`config.mk`:
```
export PLATFORM = asap7
export DESIGN_NAME = uart_tx_arb
export DESIGN_NICKNAME = d
export VERILOG_FILES = /design/src/rtl/uart_tx_arb.sv
export SDC_FILE = /design/constraint.sdc
export NUM_CORES = 1
export LEC_CHECK = 0
export BUFFER_PORTS_ARGS = -buffer_cell BUFx2_ASAP7_75t_R
export CAP_MARGIN = 10
export CORE_MARGIN = 0.5
export CORE_UTILIZATION = 60
export CORNER = TC
export CTS_CLUSTER_DIAMETER = 10
export DETAILED_ROUTE_END_ITERATION = 10
export PLACE_DENSITY = 0.92
export REMOVE_ABC_BUFFERS = 1
export SLEW_MARGIN = 40
export SYNTH_ARGS = -nofsm -noshare
export SYNTH_HDL_FRONTEND = slang
export SYNTH_SLANG_ARGS = --single-unit
```
`constraint.sdc`:
```
# times in ps, capacitances in fF
create_clock -name clk -period 500 [get_ports clk]
set_input_delay 50 -clock clk [delete_from_list [all_inputs] [get_ports clk]]
set_output_delay 50 -clock clk [all_outputs]
set_load 0.5 [all_outputs]
```
`src/rtl/uart_tx_arb.sv`:
```
// Multi-channel UART transmitter: per-requester byte FIFOs drained round-robin
// into a single 8N1/8N2 serializer.
module uart_tx_arb #(
  parameter int unsigned N_CH        = 2,
  parameter int unsigned DEPTH       = 4,
  parameter int unsigned CLK_FREQ_HZ = 50000000,
  parameter int unsigned BAUD_RATE   = 115200,
  parameter int unsigned STOP_BITS   = 1,
  localparam int unsigned CH_W       = (N_CH > 1) ? $clog2(N_CH) : 1
) (
  input  logic                clk,
  input  logic                reset,
  input  logic [N_CH-1:0]     wr_valid,
  input  logic [8*N_CH-1:0]   wr_data,
  output logic [N_CH-1:0]     ch_full,
  output logic [N_CH-1:0]     ch_overflow,
  input  logic [N_CH-1:0]     ovf_clear,
  output logic [CH_W-1:0]     tx_ch,
  output logic                busy,
  output logic                uart_tx
);

  localparam int unsigned DIV    = CLK_FREQ_HZ / BAUD_RATE;
  localparam int unsigned BAUD_W = (DIV > 1) ? $clog2(DIV) : 1;
  localparam int unsigned PTR_W  = $clog2(DEPTH);
  localparam int unsigned CNT_W  = PTR_W + 1;

  typedef enum logic [1:0] {S_IDLE, S_START, S_DATA, S_STOP} state_t;

  state_t            state_q, state_d;
  logic [N_CH-1:0]   not_empty;
  logic [N_CH-1:0]   pop;
  logic [7:0]        head [N_CH];
  logic              grant_vld;
  logic [CH_W-1:0]   grant_ch;
  logic [CH_W-1:0]   rr_ptr;
  logic [BAUD_W-1:0] baud_cnt;
  logic              baud_end;
  logic [2:0]        bit_cnt;
  logic [7:0]        shreg;
  logic              tx_bit_c;

  // Per-channel FIFO; a write to a full channel is dropped and flagged.
  for (genvar i = 0; i < N_CH; i++) begin : g_ch
    logic [7:0]       mem [DEPTH];
    logic [PTR_W-1:0] wr_ptr, rd_ptr;
    logic [CNT_W-1:0] count, count_next;
    logic             full_q, ovf_q, push;

    assign push         = wr_valid[i] & ~full_q;
    assign count_next   = count + CNT_W'(push) - CNT_W'(pop[i]);
    assign not_empty[i] = (count != '0);
    assign head[i]      = mem[rd_ptr];
    assign ch_full[i]     = full_q;
    assign ch_overflow[i] = ovf_q;

    always_ff @(posedge clk) begin
      if (push) mem[wr_ptr] <= wr_data[8*i +: 8];
    end

    always_ff @(posedge clk or posedge reset) begin
      if (reset) begin
        wr_ptr <= '0;
        rd_ptr <= '0;
        count  <= '0;
        full_q <= 1'b0;
        ovf_q  <= 1'b0;
      end else begin
        if (push)   wr_ptr <= wr_ptr + 1'b1;
        if (pop[i]) rd_ptr <= rd_ptr + 1'b1;
        count  <= count_next;
        full_q <= (count_next == CNT_W'(DEPTH));
        if (wr_valid[i] && full_q) ovf_q <= 1'b1;
        else if (ovf_clear[i])     ovf_q <= 1'b0;
      end
    end
  end

  // Round-robin scan from rr_ptr+1; iterating downward leaves the nearest winner.
  always_comb begin : arb
    int unsigned idx;
    idx       = 0;
    grant_vld = 1'b0;
    grant_ch  = rr_ptr;
    for (int unsigned off = N_CH; off >= 1; off--) begin
      idx = (32'(rr_ptr) + off) % N_CH;
      if (not_empty[CH_W'(idx)]) begin
        grant_vld = 1'b1;
        grant_ch  = CH_W'(idx);
      end
    end
  end

  always_comb begin
    pop = '0;
    if (state_q == S_IDLE && grant_vld) pop[grant_ch] = 1'b1;
  end

  assign busy     = (|not_empty) | (state_q != S_IDLE);
  assign baud_end = (baud_cnt == BAUD_W'(DIV - 1));

  always_ff @(posedge clk or posedge reset) begin
    if (reset) state_q <= S_IDLE;
    else       state_q <= state_d;
  end

  always_comb begin
    state_d = state_q;
    unique case (state_q)
      S_IDLE:  if (grant_vld) state_d = S_START;
      S_START: if (baud_end) state_d = S_DATA;
      S_DATA:  if (baud_end && bit_cnt == 3'd7) state_d = S_STOP;
      S_STOP:  if (baud_end && bit_cnt == 3'(STOP_BITS - 1)) state_d = S_IDLE;
      default: state_d = S_IDLE;
    endcase
  end

  always_comb begin
    tx_bit_c = 1'b1;
    unique case (state_q)
      S_START: tx_bit_c = 1'b0;
      S_DATA:  tx_bit_c = shreg[0];
      default: tx_bit_c = 1'b1;
    endcase
  end

  // Serializer datapath; baud phase restarts at every grant.
  always_ff @(posedge clk or posedge reset) begin
    if (reset) begin
      baud_cnt <= '0;
      bit_cnt  <= '0;
      shreg    <= '0;
      tx_ch    <= '0;
      rr_ptr   <= CH_W'(N_CH - 1);
      uart_tx  <= 1'b1;
    end else begin
      uart_tx <= tx_bit_c;
      if (state_q == S_IDLE) begin
        baud_cnt <= '0;
        bit_cnt  <= '0;
        if (grant_vld) begin
          shreg  <= head[grant_ch];
          tx_ch  <= grant_ch;
          rr_ptr <= grant_ch;
        end
      end else begin
        baud_cnt <= baud_end ? '0 : baud_cnt + 1'b1;
        if (baud_end) begin
          if (state_q == S_DATA) shreg <= shreg >> 1;
          bit_cnt <= (state_d != state_q) ? 3'd0 : bit_cnt + 3'd1;
        end
      end
    end
  end

endmodule

```
`asap7_excerpts/config.mk`:
```
# Excerpt of asap7/config.mk
# The design's config.mk overrides what is set with ?=.
export DONT_USE_CELLS          = *x1p*_ASAP7* *xp*_ASAP7*
export DONT_USE_CELLS          += SDF* ICG*
export PLACE_DENSITY ?= 0.60
export MIN_ROUTING_LAYER       ?= M2
export MIN_CLK_ROUTING_LAYER   ?= M4
export MAX_ROUTING_LAYER       ?= M7
```
`asap7_excerpts/tech.lef`:
```
# Excerpt of asap7/lef/asap7_tech_1x_201209.lef
LAYER M1
  TYPE ROUTING ;
  DIRECTION VERTICAL ;
  PITCH 0.036 ;
  WIDTH 0.018 ;
END M1
LAYER M2
  TYPE ROUTING ;
  DIRECTION HORIZONTAL ;
  WIDTH 0.018 ;
  PITCH 0.045 0.036 ;
END M2
LAYER M3
  TYPE ROUTING ;
  DIRECTION VERTICAL ;
  PITCH 0.036 ;
  WIDTH 0.018 ;
END M3
LAYER M4
  TYPE ROUTING ;
  DIRECTION HORIZONTAL ;
  PITCH 0.048 ;
  WIDTH 0.024 ;
END M4
LAYER M5
  TYPE ROUTING ;
  DIRECTION VERTICAL ;
  PITCH 0.048 ;
  WIDTH 0.024 ;
END M5
LAYER M6
  TYPE ROUTING ;
  DIRECTION HORIZONTAL ;
  PITCH 0.064 ;
  WIDTH 0.032 ;
END M6
LAYER M7
  TYPE ROUTING ;
  DIRECTION VERTICAL ;
  PITCH 0.064 ;
  WIDTH 0.032 ;
  TYPE ROUTING ;
  DIRECTION VERTICAL ;
END M7
# Excerpt of asap7/lef/asap7sc7p5t_28_R_1x_220121a.lef
SITE asap7sc7p5t
  CLASS CORE ;
  SIZE 0.054 BY 0.270 ;
END asap7sc7p5t
```
`asap7_excerpts/setRC.tcl`:
```
# Excerpt of asap7/setRC.tcl
# Resistance in kohm and capacitance in fF, per um of wire. Final timing uses extracted values instead.
set_layer_rc -layer M2 -resistance 4.62311E-02 -capacitance 1.84542E-01
set_layer_rc -layer M3 -resistance 3.63251E-02 -capacitance 1.53955E-01
set_layer_rc -layer M4 -resistance 2.03083E-02 -capacitance 1.89434E-01
set_layer_rc -layer M5 -resistance 1.93005E-02 -capacitance 1.71593E-01
set_layer_rc -layer M6 -resistance 1.18619E-02 -capacitance 1.76146E-01
set_layer_rc -layer M7 -resistance 1.25311E-02 -capacitance 1.47030E-01
set_wire_rc -signal -resistance 3.23151E-02 -capacitance 1.73323E-01
set_wire_rc -clock -resistance 5.13971E-02 -capacitance 1.44549E-01
```
`asap7_excerpts/cells.lib`:
```
/* Parts of the Liberty data used for synthesis and timing (excerpt, values as in the source).
   Cells: for some kinds of gate, the type with the most total area after synthesis (run 1). Some
   cells of the worst setup path after synthesis (run 1) are included. Delay tables are given for
   some arcs of that path, cut to the rows and columns near its slews and loads. Where several
   tables fit an arc's edges, the slowest sets its delay; tables that set no delay on this path are
   left out. Units and nominal conditions, the same in each file, are given once. Other cells,
   attributes and tables are omitted. */
/* asap7/lib/NLDM/asap7sc7p5t_AO_RVT_TT_nldm_211120.lib.gz */
library (asap7sc7p5t_AO_RVT_TT_nldm_211120) {
  delay_model : table_lookup;
  capacitive_load_unit (1,ff);
  leakage_power_unit : "1pW";
  time_unit : "1ps";
  voltage_unit : "1V";
  nom_temperature : 25;
  nom_voltage : 0.7;
  operating_conditions (PVT_0P7V_25C) {
    process : 1;
    temperature : 25;
    voltage : 0.7;
  }
  lu_table_template (delay_template_7x7_x1) {
    variable_1 : input_net_transition;
    variable_2 : total_output_net_capacitance;
  }
  cell (AO21x1_ASAP7_75t_R) {
    area : 0.08748;
    leakage_power () {
      value : 121.333;
    }
    pin (Y) {
      direction : output;
      function : "(A1 * A2) + (B)";
    }
    pin (A1) {
      direction : input;
      capacitance : 0.556025;
    }
    pin (A2) {
      direction : input;
      capacitance : 0.57002;
    }
    pin (B) {
      direction : input;
      capacitance : 0.570737;
    }
  }
  cell (AOI211x1_ASAP7_75t_R) {
    area : 0.17496;
    pin (Y) {
      direction : output;
      function : "(!A1 * !B * !C) + (!A2 * !B * !C)";
      timing () {
        related_pin : "A2";
        timing_sense : negative_unate;
        timing_type : combinational;
        cell_fall (delay_template_7x7_x1) {
          index_1 ("40, 80");
          index_2 ("5.76, 11.52");
          values ( \
            "55.4117, 88.0605", \
            "68.9828, 101.605" \
          );
        }
      }
    }
    pin (A1) {
      direction : input;
      capacitance : 0.821352;
    }
    pin (A2) {
      direction : input;
      capacitance : 0.905058;
    }
    pin (B) {
      direction : input;
      capacitance : 0.880672;
    }
    pin (C) {
      direction : input;
      capacitance : 0.96419;
    }
  }
}
/* asap7/lib/NLDM/asap7sc7p5t_OA_RVT_TT_nldm_211120.lib.gz */
library (asap7sc7p5t_OA_RVT_TT_nldm_211120) {
  cell (OA211x2_ASAP7_75t_R) {
    area : 0.11664;
    leakage_power () {
      value : 158.446;
    }
    pin (Y) {
      direction : output;
      function : "(A1 * B * C) + (A2 * B * C)";
    }
    pin (A1) {
      direction : input;
      capacitance : 0.488092;
    }
    pin (A2) {
      direction : input;
      capacitance : 0.516908;
    }
    pin (B) {
      direction : input;
      capacitance : 0.393812;
    }
    pin (C) {
      direction : input;
      capacitance : 0.404454;
    }
  }
}
/* asap7/lib/NLDM/asap7sc7p5t_SEQ_RVT_TT_nldm_220123.lib */
library (asap7sc7p5t_SEQ_RVT_TT_nldm_220123) {
  lu_table_template (delay_template_7x7) {
    variable_1 : input_net_transition;
    variable_2 : total_output_net_capacitance;
  }
  cell (DFFASRHQNx1_ASAP7_75t_R) {
    area : 0.37908;
    pin (QN) {
      direction : output;
      function : "IQN";
      timing () {
        related_pin : "CLK";
        timing_sense : non_unate;
        timing_type : rising_edge;
        cell_fall (delay_template_7x7) {
          index_1 ("5, 10");
          index_2 ("2.88, 5.76, 11.52");
          values ( \
            "67.2161, 80.6453, 102.26", \
            "68.9454, 82.3745, 103.994" \
          );
        }
      }
    }
    pin (CLK) {
      direction : input;
      capacitance : 0.462899;
    }
    pin (D) {
      direction : input;
      capacitance : 0.561679;
    }
    pin (RESETN) {
      direction : input;
      capacitance : 0.73979;
    }
    pin (SETN) {
      direction : input;
      capacitance : 1.07945;
    }
    ff (IQN,IQNN) {
      clear : "!SETN";
      clocked_on : "CLK";
      next_state : "!D";
      preset : "!RESETN";
    }
  }
  cell (DFFHQNx1_ASAP7_75t_R) {
    area : 0.2916;
    leakage_power () {
      value : 229.737;
    }
    pin (QN) {
      direction : output;
      function : "IQN";
    }
    pin (CLK) {
      direction : input;
      capacitance : 0.474736;
    }
    pin (D) {
      direction : input;
      capacitance : 0.558822;
    }
    ff (IQN,IQNN) {
      clocked_on : "CLK";
      next_state : "!D";
    }
  }
}
/* asap7/lib/NLDM/asap7sc7p5t_SIMPLE_RVT_TT_nldm_211120.lib.gz */
library (asap7sc7p5t_SIMPLE_RVT_TT_nldm_211120) {
  lu_table_template (delay_template_7x7_x1) {
    variable_1 : input_net_transition;
    variable_2 : total_output_net_capacitance;
  }
  cell (FAx1_ASAP7_75t_R) {
    area : 0.20412;
    pin (CON) {
      direction : output;
      function : "(!A * !B) + (!A * !CI) + (!B * !CI)";
      timing () {
        related_pin : "CI";
        timing_sense : negative_unate;
        timing_type : combinational;
        when : "(!A * B)";
        cell_rise (delay_template_7x7_x1) {
          index_1 ("20, 40, 80");
          index_2 ("0.72, 1.44");
          values ( \
            "23.0903, 28.9828", \
            "29.4827, 35.5839", \
            "38.4409, 46.6601" \
          );
        }
      }
    }
    pin (SN) {
      direction : output;
      function : "(A * B * !CI) + (A * !B * CI) + (!A * B * CI) + (!A * !B * !CI)";
    }
    pin (A) {
      direction : input;
      capacitance : 1.82696;
    }
    pin (B) {
      direction : input;
      capacitance : 1.99671;
    }
    pin (CI) {
      direction : input;
      capacitance : 1.49446;
    }
  }
  cell (NAND2x1_ASAP7_75t_R) {
    area : 0.08748;
    leakage_power () {
      value : 91.2355;
    }
    pin (Y) {
      direction : output;
      function : "(!A) + (!B)";
    }
    pin (A) {
      direction : input;
      capacitance : 0.990183;
    }
    pin (B) {
      direction : input;
      capacitance : 0.990331;
    }
  }
  cell (NOR2x1_ASAP7_75t_R) {
    area : 0.08748;
    leakage_power () {
      value : 82.0628;
    }
    pin (Y) {
      direction : output;
      function : "(!A * !B)";
    }
    pin (A) {
      direction : input;
      capacitance : 1.00136;
    }
    pin (B) {
      direction : input;
      capacitance : 1.01718;
    }
  }
  cell (NOR2x2_ASAP7_75t_R) {
    area : 0.1458;
    pin (Y) {
      direction : output;
      function : "(!A * !B)";
      timing () {
        related_pin : "B";
        timing_sense : negative_unate;
        timing_type : combinational;
        cell_rise (delay_template_7x7_x1) {
          index_1 ("20, 40");
          index_2 ("1.44, 2.88, 5.76");
          values ( \
            "12.4282, 16.01, 21.7877", \
            "15.8227, 20.4957, 27.949" \
          );
        }
      }
    }
    pin (A) {
      direction : input;
      capacitance : 1.93079;
    }
    pin (B) {
      direction : input;
      capacitance : 2.05083;
    }
  }
  cell (XOR2x2_ASAP7_75t_R) {
    area : 0.16038;
    pin (Y) {
      direction : output;
      function : "(A * !B) + (!A * B)";
      timing () {
        related_pin : "A";
        timing_sense : negative_unate;
        timing_type : combinational;
        when : "B";
        cell_rise (delay_template_7x7_x1) {
          index_1 ("40, 80, 160");
          index_2 ("1.44, 2.88");
          values ( \
            "42.2355, 46.0374", \
            "49.7168, 53.4988", \
            "60.4818, 64.2792" \
          );
        }
      }
    }
    pin (A) {
      direction : input;
      capacitance : 0.920837;
    }
    pin (B) {
      direction : input;
      capacitance : 0.972031;
    }
  }
}
```
Cells and area after synthesis (run 1), for the excerpt's cell types
{"cell_type": "DFFHQNx1", "count": 64, "area_um2": 18.662}
{"cell_type": "DFFASRHQNx1", "count": 43, "area_um2": 16.300}
{"cell_type": "NAND2x1", "count": 74, "area_um2": 6.474}
{"cell_type": "AO21x1", "count": 64, "area_um2": 5.599}
{"cell_type": "NOR2x1", "count": 53, "area_um2": 4.636}
{"cell_type": "OA211x2", "count": 38, "area_um2": 4.432}
{"cell_type": "XOR2x2", "count": 6, "area_um2": 0.962}
{"cell_type": "FAx1", "count": 2, "area_um2": 0.408}
{"cell_type": "AOI211x1", "count": 1, "area_um2": 0.175}
{"cell_type": "NOR2x2", "count": 1, "area_um2": 0.146}
{"cell_type": "types not in the excerpt (26)", "count": 207, "area_um2": 17.336}
{"cell_type": "all cells", "count": 553, "area_um2": 75.131}

Worst setup path after synthesis (run 1), arc by arc
OpenSTA, ideal clock, no wires.
{"block": "synth_launch", "kind": "reg-to-reg", "launch_clk_at_ps": 0.0}
{"cell_type": "DFFASRHQNx1", "pins": "CLK->QN", "edges": "rise->fall", "input_slew_ps": 0.0, "fanout": 4, "load_fF": 4.55, "cell_delay_ps": 73.3, "t_out_ps": 73.3}
{"cell_type": "NAND3x1", "pins": "B->Y", "edges": "fall->rise", "input_slew_ps": 48.8, "fanout": 4, "load_fF": 3.01, "cell_delay_ps": 37.2, "t_out_ps": 110.5}
{"cell_type": "AOI211x1", "pins": "A2->Y", "edges": "rise->fall", "input_slew_ps": 42.8, "fanout": 7, "load_fF": 6.05, "cell_delay_ps": 58.0, "t_out_ps": 168.5}
{"cell_type": "XOR2x2", "pins": "A->Y", "edges": "fall->rise", "input_slew_ps": 87.2, "fanout": 2, "load_fF": 1.99, "cell_delay_ps": 52.1, "t_out_ps": 220.6}
{"cell_type": "NOR2x1", "pins": "B->Y", "edges": "rise->fall", "input_slew_ps": 16.4, "fanout": 1, "load_fF": 1.49, "cell_delay_ps": 13.8, "t_out_ps": 234.5}
{"cell_type": "FAx1", "pins": "CI->CON", "edges": "fall->rise", "input_slew_ps": 23.4, "fanout": 1, "load_fF": 0.94, "cell_delay_ps": 26.0, "t_out_ps": 260.4}
{"cell_type": "XNOR2x2", "pins": "B->Y", "edges": "rise->fall", "input_slew_ps": 42.7, "fanout": 1, "load_fF": 0.84, "cell_delay_ps": 41.0, "t_out_ps": 301.4}
{"cell_type": "XNOR2x2", "pins": "B->Y", "edges": "fall->rise", "input_slew_ps": 10.5, "fanout": 2, "load_fF": 1.55, "cell_delay_ps": 30.1, "t_out_ps": 331.6}
{"cell_type": "NAND2x1", "pins": "B->Y", "edges": "rise->fall", "input_slew_ps": 13.4, "fanout": 1, "load_fF": 2.04, "cell_delay_ps": 13.1, "t_out_ps": 344.6}
{"cell_type": "NOR2x2", "pins": "B->Y", "edges": "fall->rise", "input_slew_ps": 22.9, "fanout": 1, "load_fF": 0.56, "cell_delay_ps": 10.6, "t_out_ps": 355.3}
{"block": "synth_path_end", "t_arrival_ps": 355.3, "t_required_ps": 479.2, "slack_ps": 124.0}

==> results of run 1 <==
==> registers in the layout (all words and copies together), names as in the netlist <==
register / cells
g_ch.rd_ptr: 4
g_ch.full_q: 2
g_ch.count: 6
uart_tx: 1
rr_ptr: 1
bit_cnt: 3
shreg: 8
state_q: 2
baud_cnt: 9
g_ch.mem: 64
g_ch.ovf_q: 2
g_ch.wr_ptr: 4
tx_ch: 1
==> area by class of cell <==
class,instances,share of cell area (%)
timing repair buffer,57,5.56
multi-input combinational,349,41.5
clock inverter,6,1.52
tie,43,2.25
tap,82,2.87
inverter,58,3.08
sequential,107,41.9
clock buffer,10,1.31
==> stage by stage <==
stage / hold WS (ps) / cells / power (mW) / utilization (%)
global placement: 61.8 / 670 / 0.805 / 64.0
floorplan: 56.8 / 557 / 0.773 / -
finish: 4.31 / 712 / 0.952 / 67.7
global route: 1.56 / 712 / 0.985 / 67.7
detailed placement: 62.1 / 676 / 0.816 / 64.6
CTS: 0.146 / 699 / 0.951 / 67.0
==> power by group <==
group / leakage [nW] / switching (mW) / internal [mW] / total, mW
combinational: 40.5 / 0.150 / 0.187 / 0.337
sequential: 22.1 / 0.0802 / 0.394 / 0.474
clock: 2.17 / 0.0924 / 0.0481 / 0.141
==> timing repair <==
item / 4_1_cts / 5_1_grt
gates resized for setup: 0 / 0
hold buffers: 7 / 13
endpoints found under the hold margin: 11 / 62
==> synthesized netlist by cell type, types with 2 or more instances <==
| library cell | count | area [µm²] |
|---|---|---|
| NAND2x1 | 74 | 6.47 |
| OR3x1 | 21 | 1.84 |
| AO22x1 | 2 | 0.262 |
| INVx1 | 57 | 2.49 |
| FAx1 | 2 | 0.408 |
| OR2x2 | 5 | 0.437 |
| AOI21x1 | 4 | 0.467 |
| DFFASRHQNx1 | 43 | 16.3 |
| BUFx2 | 31 | 2.26 |
| BUFx3 | 5 | 0.437 |
| OA211x2 | 38 | 4.43 |
| OA21x2 | 18 | 1.84 |
| OR5x1 | 3 | 0.350 |
| OAI21x1 | 6 | 0.700 |
| AO21x1 | 64 | 5.60 |
| AND4x1 | 8 | 0.816 |
| NOR2x1 | 53 | 4.64 |
| OR4x1 | 2 | 0.204 |
| AND2x2 | 9 | 0.787 |
| XOR2x2 | 6 | 0.962 |
| AND3x1 | 14 | 1.22 |
| NAND3x1 | 2 | 0.321 |
| XNOR2x2 | 10 | 1.60 |
| DFFHQNx1 | 64 | 18.7 |
==> cell families (layout without fill, tap and decap cells) <==
logic type | Yosys count | in the layout | synth area share (%)
other cells | 1 | 43 | 0.0582
fa+ha+maj | 2 | 2 | 0.543
simple gates | 195 | 195 | 23.5
flops | 107 | 107 | 46.5
xor+xnor | 16 | 16 | 3.42
compound gates | 136 | 136 | 18.6
buf+inv | 96 | 131 | 7.34
==> critical path, cell delays in order (launching register included) <==
cell and delay, ps:
DFFASRHQNx1 101, NAND2x2 58, AOI211x1 54, XOR2x2 55, NOR2x1 15, FAx1 29, XNOR2x2 43, XNOR2x2 31
NAND2x1 14, NOR2x2 12
==> routing by layer <==
layer	routed length (µm)	global-route usage, %	vias to the layer above
M7	0	0	-
M6	0	0	0
M5	20	1.96	0
M4	106	2.97	35
M3	622	21.4	285
M2	426	22.7	2667
M1	-	-	1913
==> path summary, 6_finish.rpt <==
kind,end
worst max-delay path,g_ch[0].full_q$_DFF_PP0_
worst min-delay path,g_ch[0].ovf_q$_DFFE_PP0P_
max in group asynchronous,uart_tx$_DFF_PP1_
worst min register to register,tx_ch$_DFFE_PP0P_
worst max register to register,g_ch[0].full_q$_DFF_PP0_
min in group asynchronous,g_ch[0].wr_ptr[0]$_DFFE_PP0P_
==> metrics.csv, run 1 <==
metric;value;unit
status;completed;
postRouteAntennaNets;0;
dp_worst_setup_slack;79.5;ps
vias_per_cell;6.88;
drive_gt1_share;26.3;%
dieArea;149;µm²
min_period_over_period;87.2;%
diodes;0;
regArea;35.0;µm²
crit_start;state_q[1]$_DFF_PP0_;
fill_cells;585;
syn_avg_cell_area;0.136;µm²
required;551;ps
num_rows;41;
die_y;12.2;µm
most-common-layout-cells;74 x NAND2x1, 64 x AO21x1, 64 x DFFHQNx1;
cts_made_buffers;9;
setup_viol;0;
overflow;0;
clk_latency;69;ps
rr_worst_depth;9;
die_x;12.2;µm
regToRegSetupSlack;64;ps
io_buffers;28;
worstMarginPinSlew;155;ps
synth_area;75.1;µm²
coreArea;123;µm²
htreeDepth;3;
ys_types;36;
end_kind;flip-flop;
vias;4900;
maxCapViolations;0;
hp-start;wr_valid[0];
cts_setup_buffers;0;
path_class;reg2reg;
io_pins;29;
min_path_type;in2reg;
peakVddDrop;0.00620;V
synthCells;553;
clk_pin_slew;32;ps
finalInstanceArea;83.4;µm²
drc;0;
grt_pass1_wl;1940;µm
firstDrtPassIters;5;
hpwl;831;µm
async_flop_share;40.2;%
drv_slew;0;
ys_seq_elements;107;
startpoint_type;flip-flop;
fin_ws;64.0;ps
p_leak;64.8;nW
relSlewSlack;51.6;%
start_util;61.0;%
tns;0;ps
whs_path_depth;2;
cts.path.max_buffers;2;
grt_usage;10.0;%
area_delta_synth_final;11.0;%
fin_nets;649;
clkSinkCount;107;
final_common_cell;NAND2x1;
r2r-start;state_q[1]$_DFF_PP0_;
place_area;79.6;µm²
fmax;2.29;GHz
powerDensity;11400;nW/µm²
cts_tree;built;
rsz0062_at_grt;false;
first_iter_violations;102;
root_buffer;BUFx4;
worst_ep_arrival_time;487;ps
synthFlopType;DFFHQNx1;
routabilityCongestion;0.543;
clock_skew;5.49;ps
path_max_fanout;14;
yosysWarnings;1;
grt_pass1_vias;4408;
period_needed;436;ps
multiInputGateArea;34.6;µm²
wl_per_cell;1.65;µm
hold_viol_final;0;
routed_wirelength;1180;µm
seq_area_frac_synth;46.5;%
grt_max_degree;23;
Note: power is estimated with default switching activity, not from simulation.
==> inputs of run 2 (changes only) <==
--- a/config.mk
+++ b/config.mk
@@ -7,7 +7,6 @@
 export LEC_CHECK = 0
 export BUFFER_PORTS_ARGS = -buffer_cell BUFx2_ASAP7_75t_R
 export CAP_MARGIN = 10
-export CORE_MARGIN = 0.5
 export CORE_UTILIZATION = 60
 export CORNER = TC
 export CTS_CLUSTER_DIAMETER = 10
==> metrics.csv, run 2 (same netlist as run 1, synthesis figures left out) <==
metric;value;unit;change
violations;negative hold slack;;
powerDensity;11500;nW/µm²;was 11400 nW/µm²
wl_m2;429;µm;was 426 µm
relSlewSlack;51.4;%;was 51.6%
first_iter_violations;94;;was 102
htreeDepth;3;;unchanged
cts_made_buffers;9;;unchanged
largestRegisters;g_ch.mem (64), baud_cnt (9), shreg (8);;unchanged
clock_skew;4.85;ps;was 5.49 ps
path_buf_inv;0;;unchanged
cts-hold-fix-buffers;2;;was 7
diodes;0;;unchanged
fin_ws;70.7;ps;was 64.0 ps
io_buffers;28;;unchanged
cts_resized;0;;unchanged
path_max_fanout;14;;unchanged
cpPeakStageDelay;100;ps;was 101 ps
setup_viol;0;;unchanged
clk_pin_slew;31;ps;was 32 ps
status;complete, but fails checks;;was completed
worstMarginPinSlew;155;ps;about the same
min_path_type;in2async;;was in2reg
tns;0;ps;unchanged
whs;-0.952;ps;was 4.31 ps
grt_usage;8.59;%;was 10.0%
post-route-util;67.0;%;was 67.7%
maxCapViolations;0;;unchanged
fmax;2.33;GHz;was 2.29 GHz
end_kind;flip-flop;;unchanged
root_buffer;BUFx4;;unchanged
path_class;reg2reg;;unchanged
clkSinkCount;107;;unchanged
clk_latency;69;ps;about the same
regMostFlops;g_ch.mem;;unchanged
wl_m4;85;µm;was 106 µm
final_cells;705;;was 712
p_leak;63.5;nW;was 64.8 nW
grt_pass1_vias;4463;;was 4408
most-common-layout-cells;74 x NAND2x1, 64 x AO21x1, 64 x DFFHQNx1;;unchanged
wl_per_cell;1.67;µm;was 1.65 µm
cts_tree;built;;unchanged
wl_m3;633;µm;was 622 µm
peakVddDrop;0.00565;V;was 0.00620 V
cts.path.max_buffers;2;;unchanged
drv_slew;0;;unchanged
grt_pass1_wl;2000;µm;was 1940 µm
routabilityCongestion;0.543;;about the same
hold_viol_final;1;;was 0
dieArea;174;µm²;was 149 µm²
routed_wirelength;1180;µm;about the same
area_delta_synth_final;9.88;%;was 11.0%
period_needed;429;ps;was 436 ps
firstDrtPassIters;4;;was 5
required;551;ps;about the same
final_common_cell;NAND2x1;;unchanged
cts_setup_buffers;0;;unchanged
dp_worst_setup_slack;77.9;ps;was 79.5 ps
die_y;13.2;µm;was 12.2 µm
worst_ep_arrival_time;481;ps;was 487 ps
dp_cells;673;;was 676
largest_register_ffs;64;;unchanged
fill_cells;562;;was 585
vias_per_cell;6.74;;was 6.88
fin_nets;642;;was 649
rsz0062_at_grt;false;;unchanged
startpoint_type;flip-flop;;unchanged
min_period_over_period;85.9;%;was 87.2%
grt_max_degree;34;;was 23
coreArea;123;µm²;unchanged
hpwl;847;µm;was 831 µm
vias;4752;;was 4900
overflow;0;;unchanged
start_util;61.0;%;unchanged
drc;0;;unchanged
num_rows;41;;unchanged
drive_gt1_share;25.5;%;was 26.3%
critPathMostFrequentCell;XNOR2x2;;unchanged
cpMaxStageDelayCell;DFFASRHQNx1;;unchanged
cp_top_family;XOR/XNOR gates;;unchanged
postRouteAntennaNets;0;;unchanged
die_x;13.2;µm;was 12.2 µm
io_pins;29;;unchanged
path_cells;NAND2x2, AOI211x1, XOR2x2, NOR2x1, FAx1, XNOR2x2, XNOR2x2, NAND2x1, NOR2x2;;unchanged
run 2: changes by cell type in the layout (fill, tap and decap cells not counted):
| cell | previous run | this run |
|---|---|---|
| INVx4 | 1 | 0 |
| CKINVDCx5p33 | 1 | 2 |
| BUFx2 | 48 | 44 |
| BUFx6f | 5 | 3 |
| BUFx3 | 2 | 3 |
| INVx3 | 1 | 0 |
| CKINVDCx6p67 | 1 | 0 |
| CKINVDCx8 | 1 | 0 |
| BUFx10 | 0 | 1 |
| INVx6 | 1 | 2 |
| BUFx8 | 1 | 0 |
run 2: area by class of cell:
class	instances	area (µm²)	share of cell area (%)
inverters	58	2.57	3.11
clock buffers	12	1.36	1.64
repair buffers	50	3.91	4.73
multi-input cells	349	34.6	41.9
flip-flops and latches	107	35.0	42.4
clock inverters	4	0.875	1.06
well taps	82	2.39	2.90
tie cells	43	1.88	2.28
run 2: final timing paths:
path | startpoint | to | slack, ps | depth (start not counted)
max | state_q[1]$_DFF_PP0_ | g_ch[0].full_q$_DFF_PP0_ | 71 | 9
min reg2reg | tx_ch$_DFFE_PP0P_ | tx_ch$_DFFE_PP0P_ | 61 | 1
max in group asynchronous | reset | tx_ch$_DFFE_PP0P_ | 410 | 3
max reg2reg | state_q[1]$_DFF_PP0_ | g_ch[0].full_q$_DFF_PP0_ | 71 | 9
min | reset | g_ch[0].wr_ptr[0]$_DFFE_PP0P_ | -1 | 2
min in group clk | wr_data[8] | g_ch[1].mem[1][0]$_DFFE_PP_ | 3 | 2
run 2: stage by stage:
step | instance area, µm² | total power, mW
finish | 82.6 | 0.952
global route | 82.6 | 0.985
CTS | 81.5 | 0.952
detailed placement | 79.2 | 0.815
global placement | 78.7 | 0.805
floorplan | 74.0 | 0.773
run 2: metal layers:
metal  up-vias  global-route usage [%]  part of all wire, %
M1        1899                       -                    -
M4          36                    2.94                  7.2
M5           0                    1.97                  2.2
M3         241                    18.3                   54
M6           0                       0                    0
M7           -                       0                    0
M2        2576                    18.7                   37
run 2: worst register-to-register path: stages, from the launching register on:
cell,delay (ps)
DFFASRHQNx1,100
NAND2x2,59
AOI211x1,54
XOR2x2,56
NOR2x1,16
FAx1,29
XNOR2x2,42
XNOR2x2,31
NAND2x1,14
NOR2x2,11
run 2: where the power goes:
part	switching [mW]	leakage (nW)	internal (mW)
registers	0.0808	22.1	0.394
logic	0.148	39.2	0.187
clock network	0.0888	2.25	0.0542
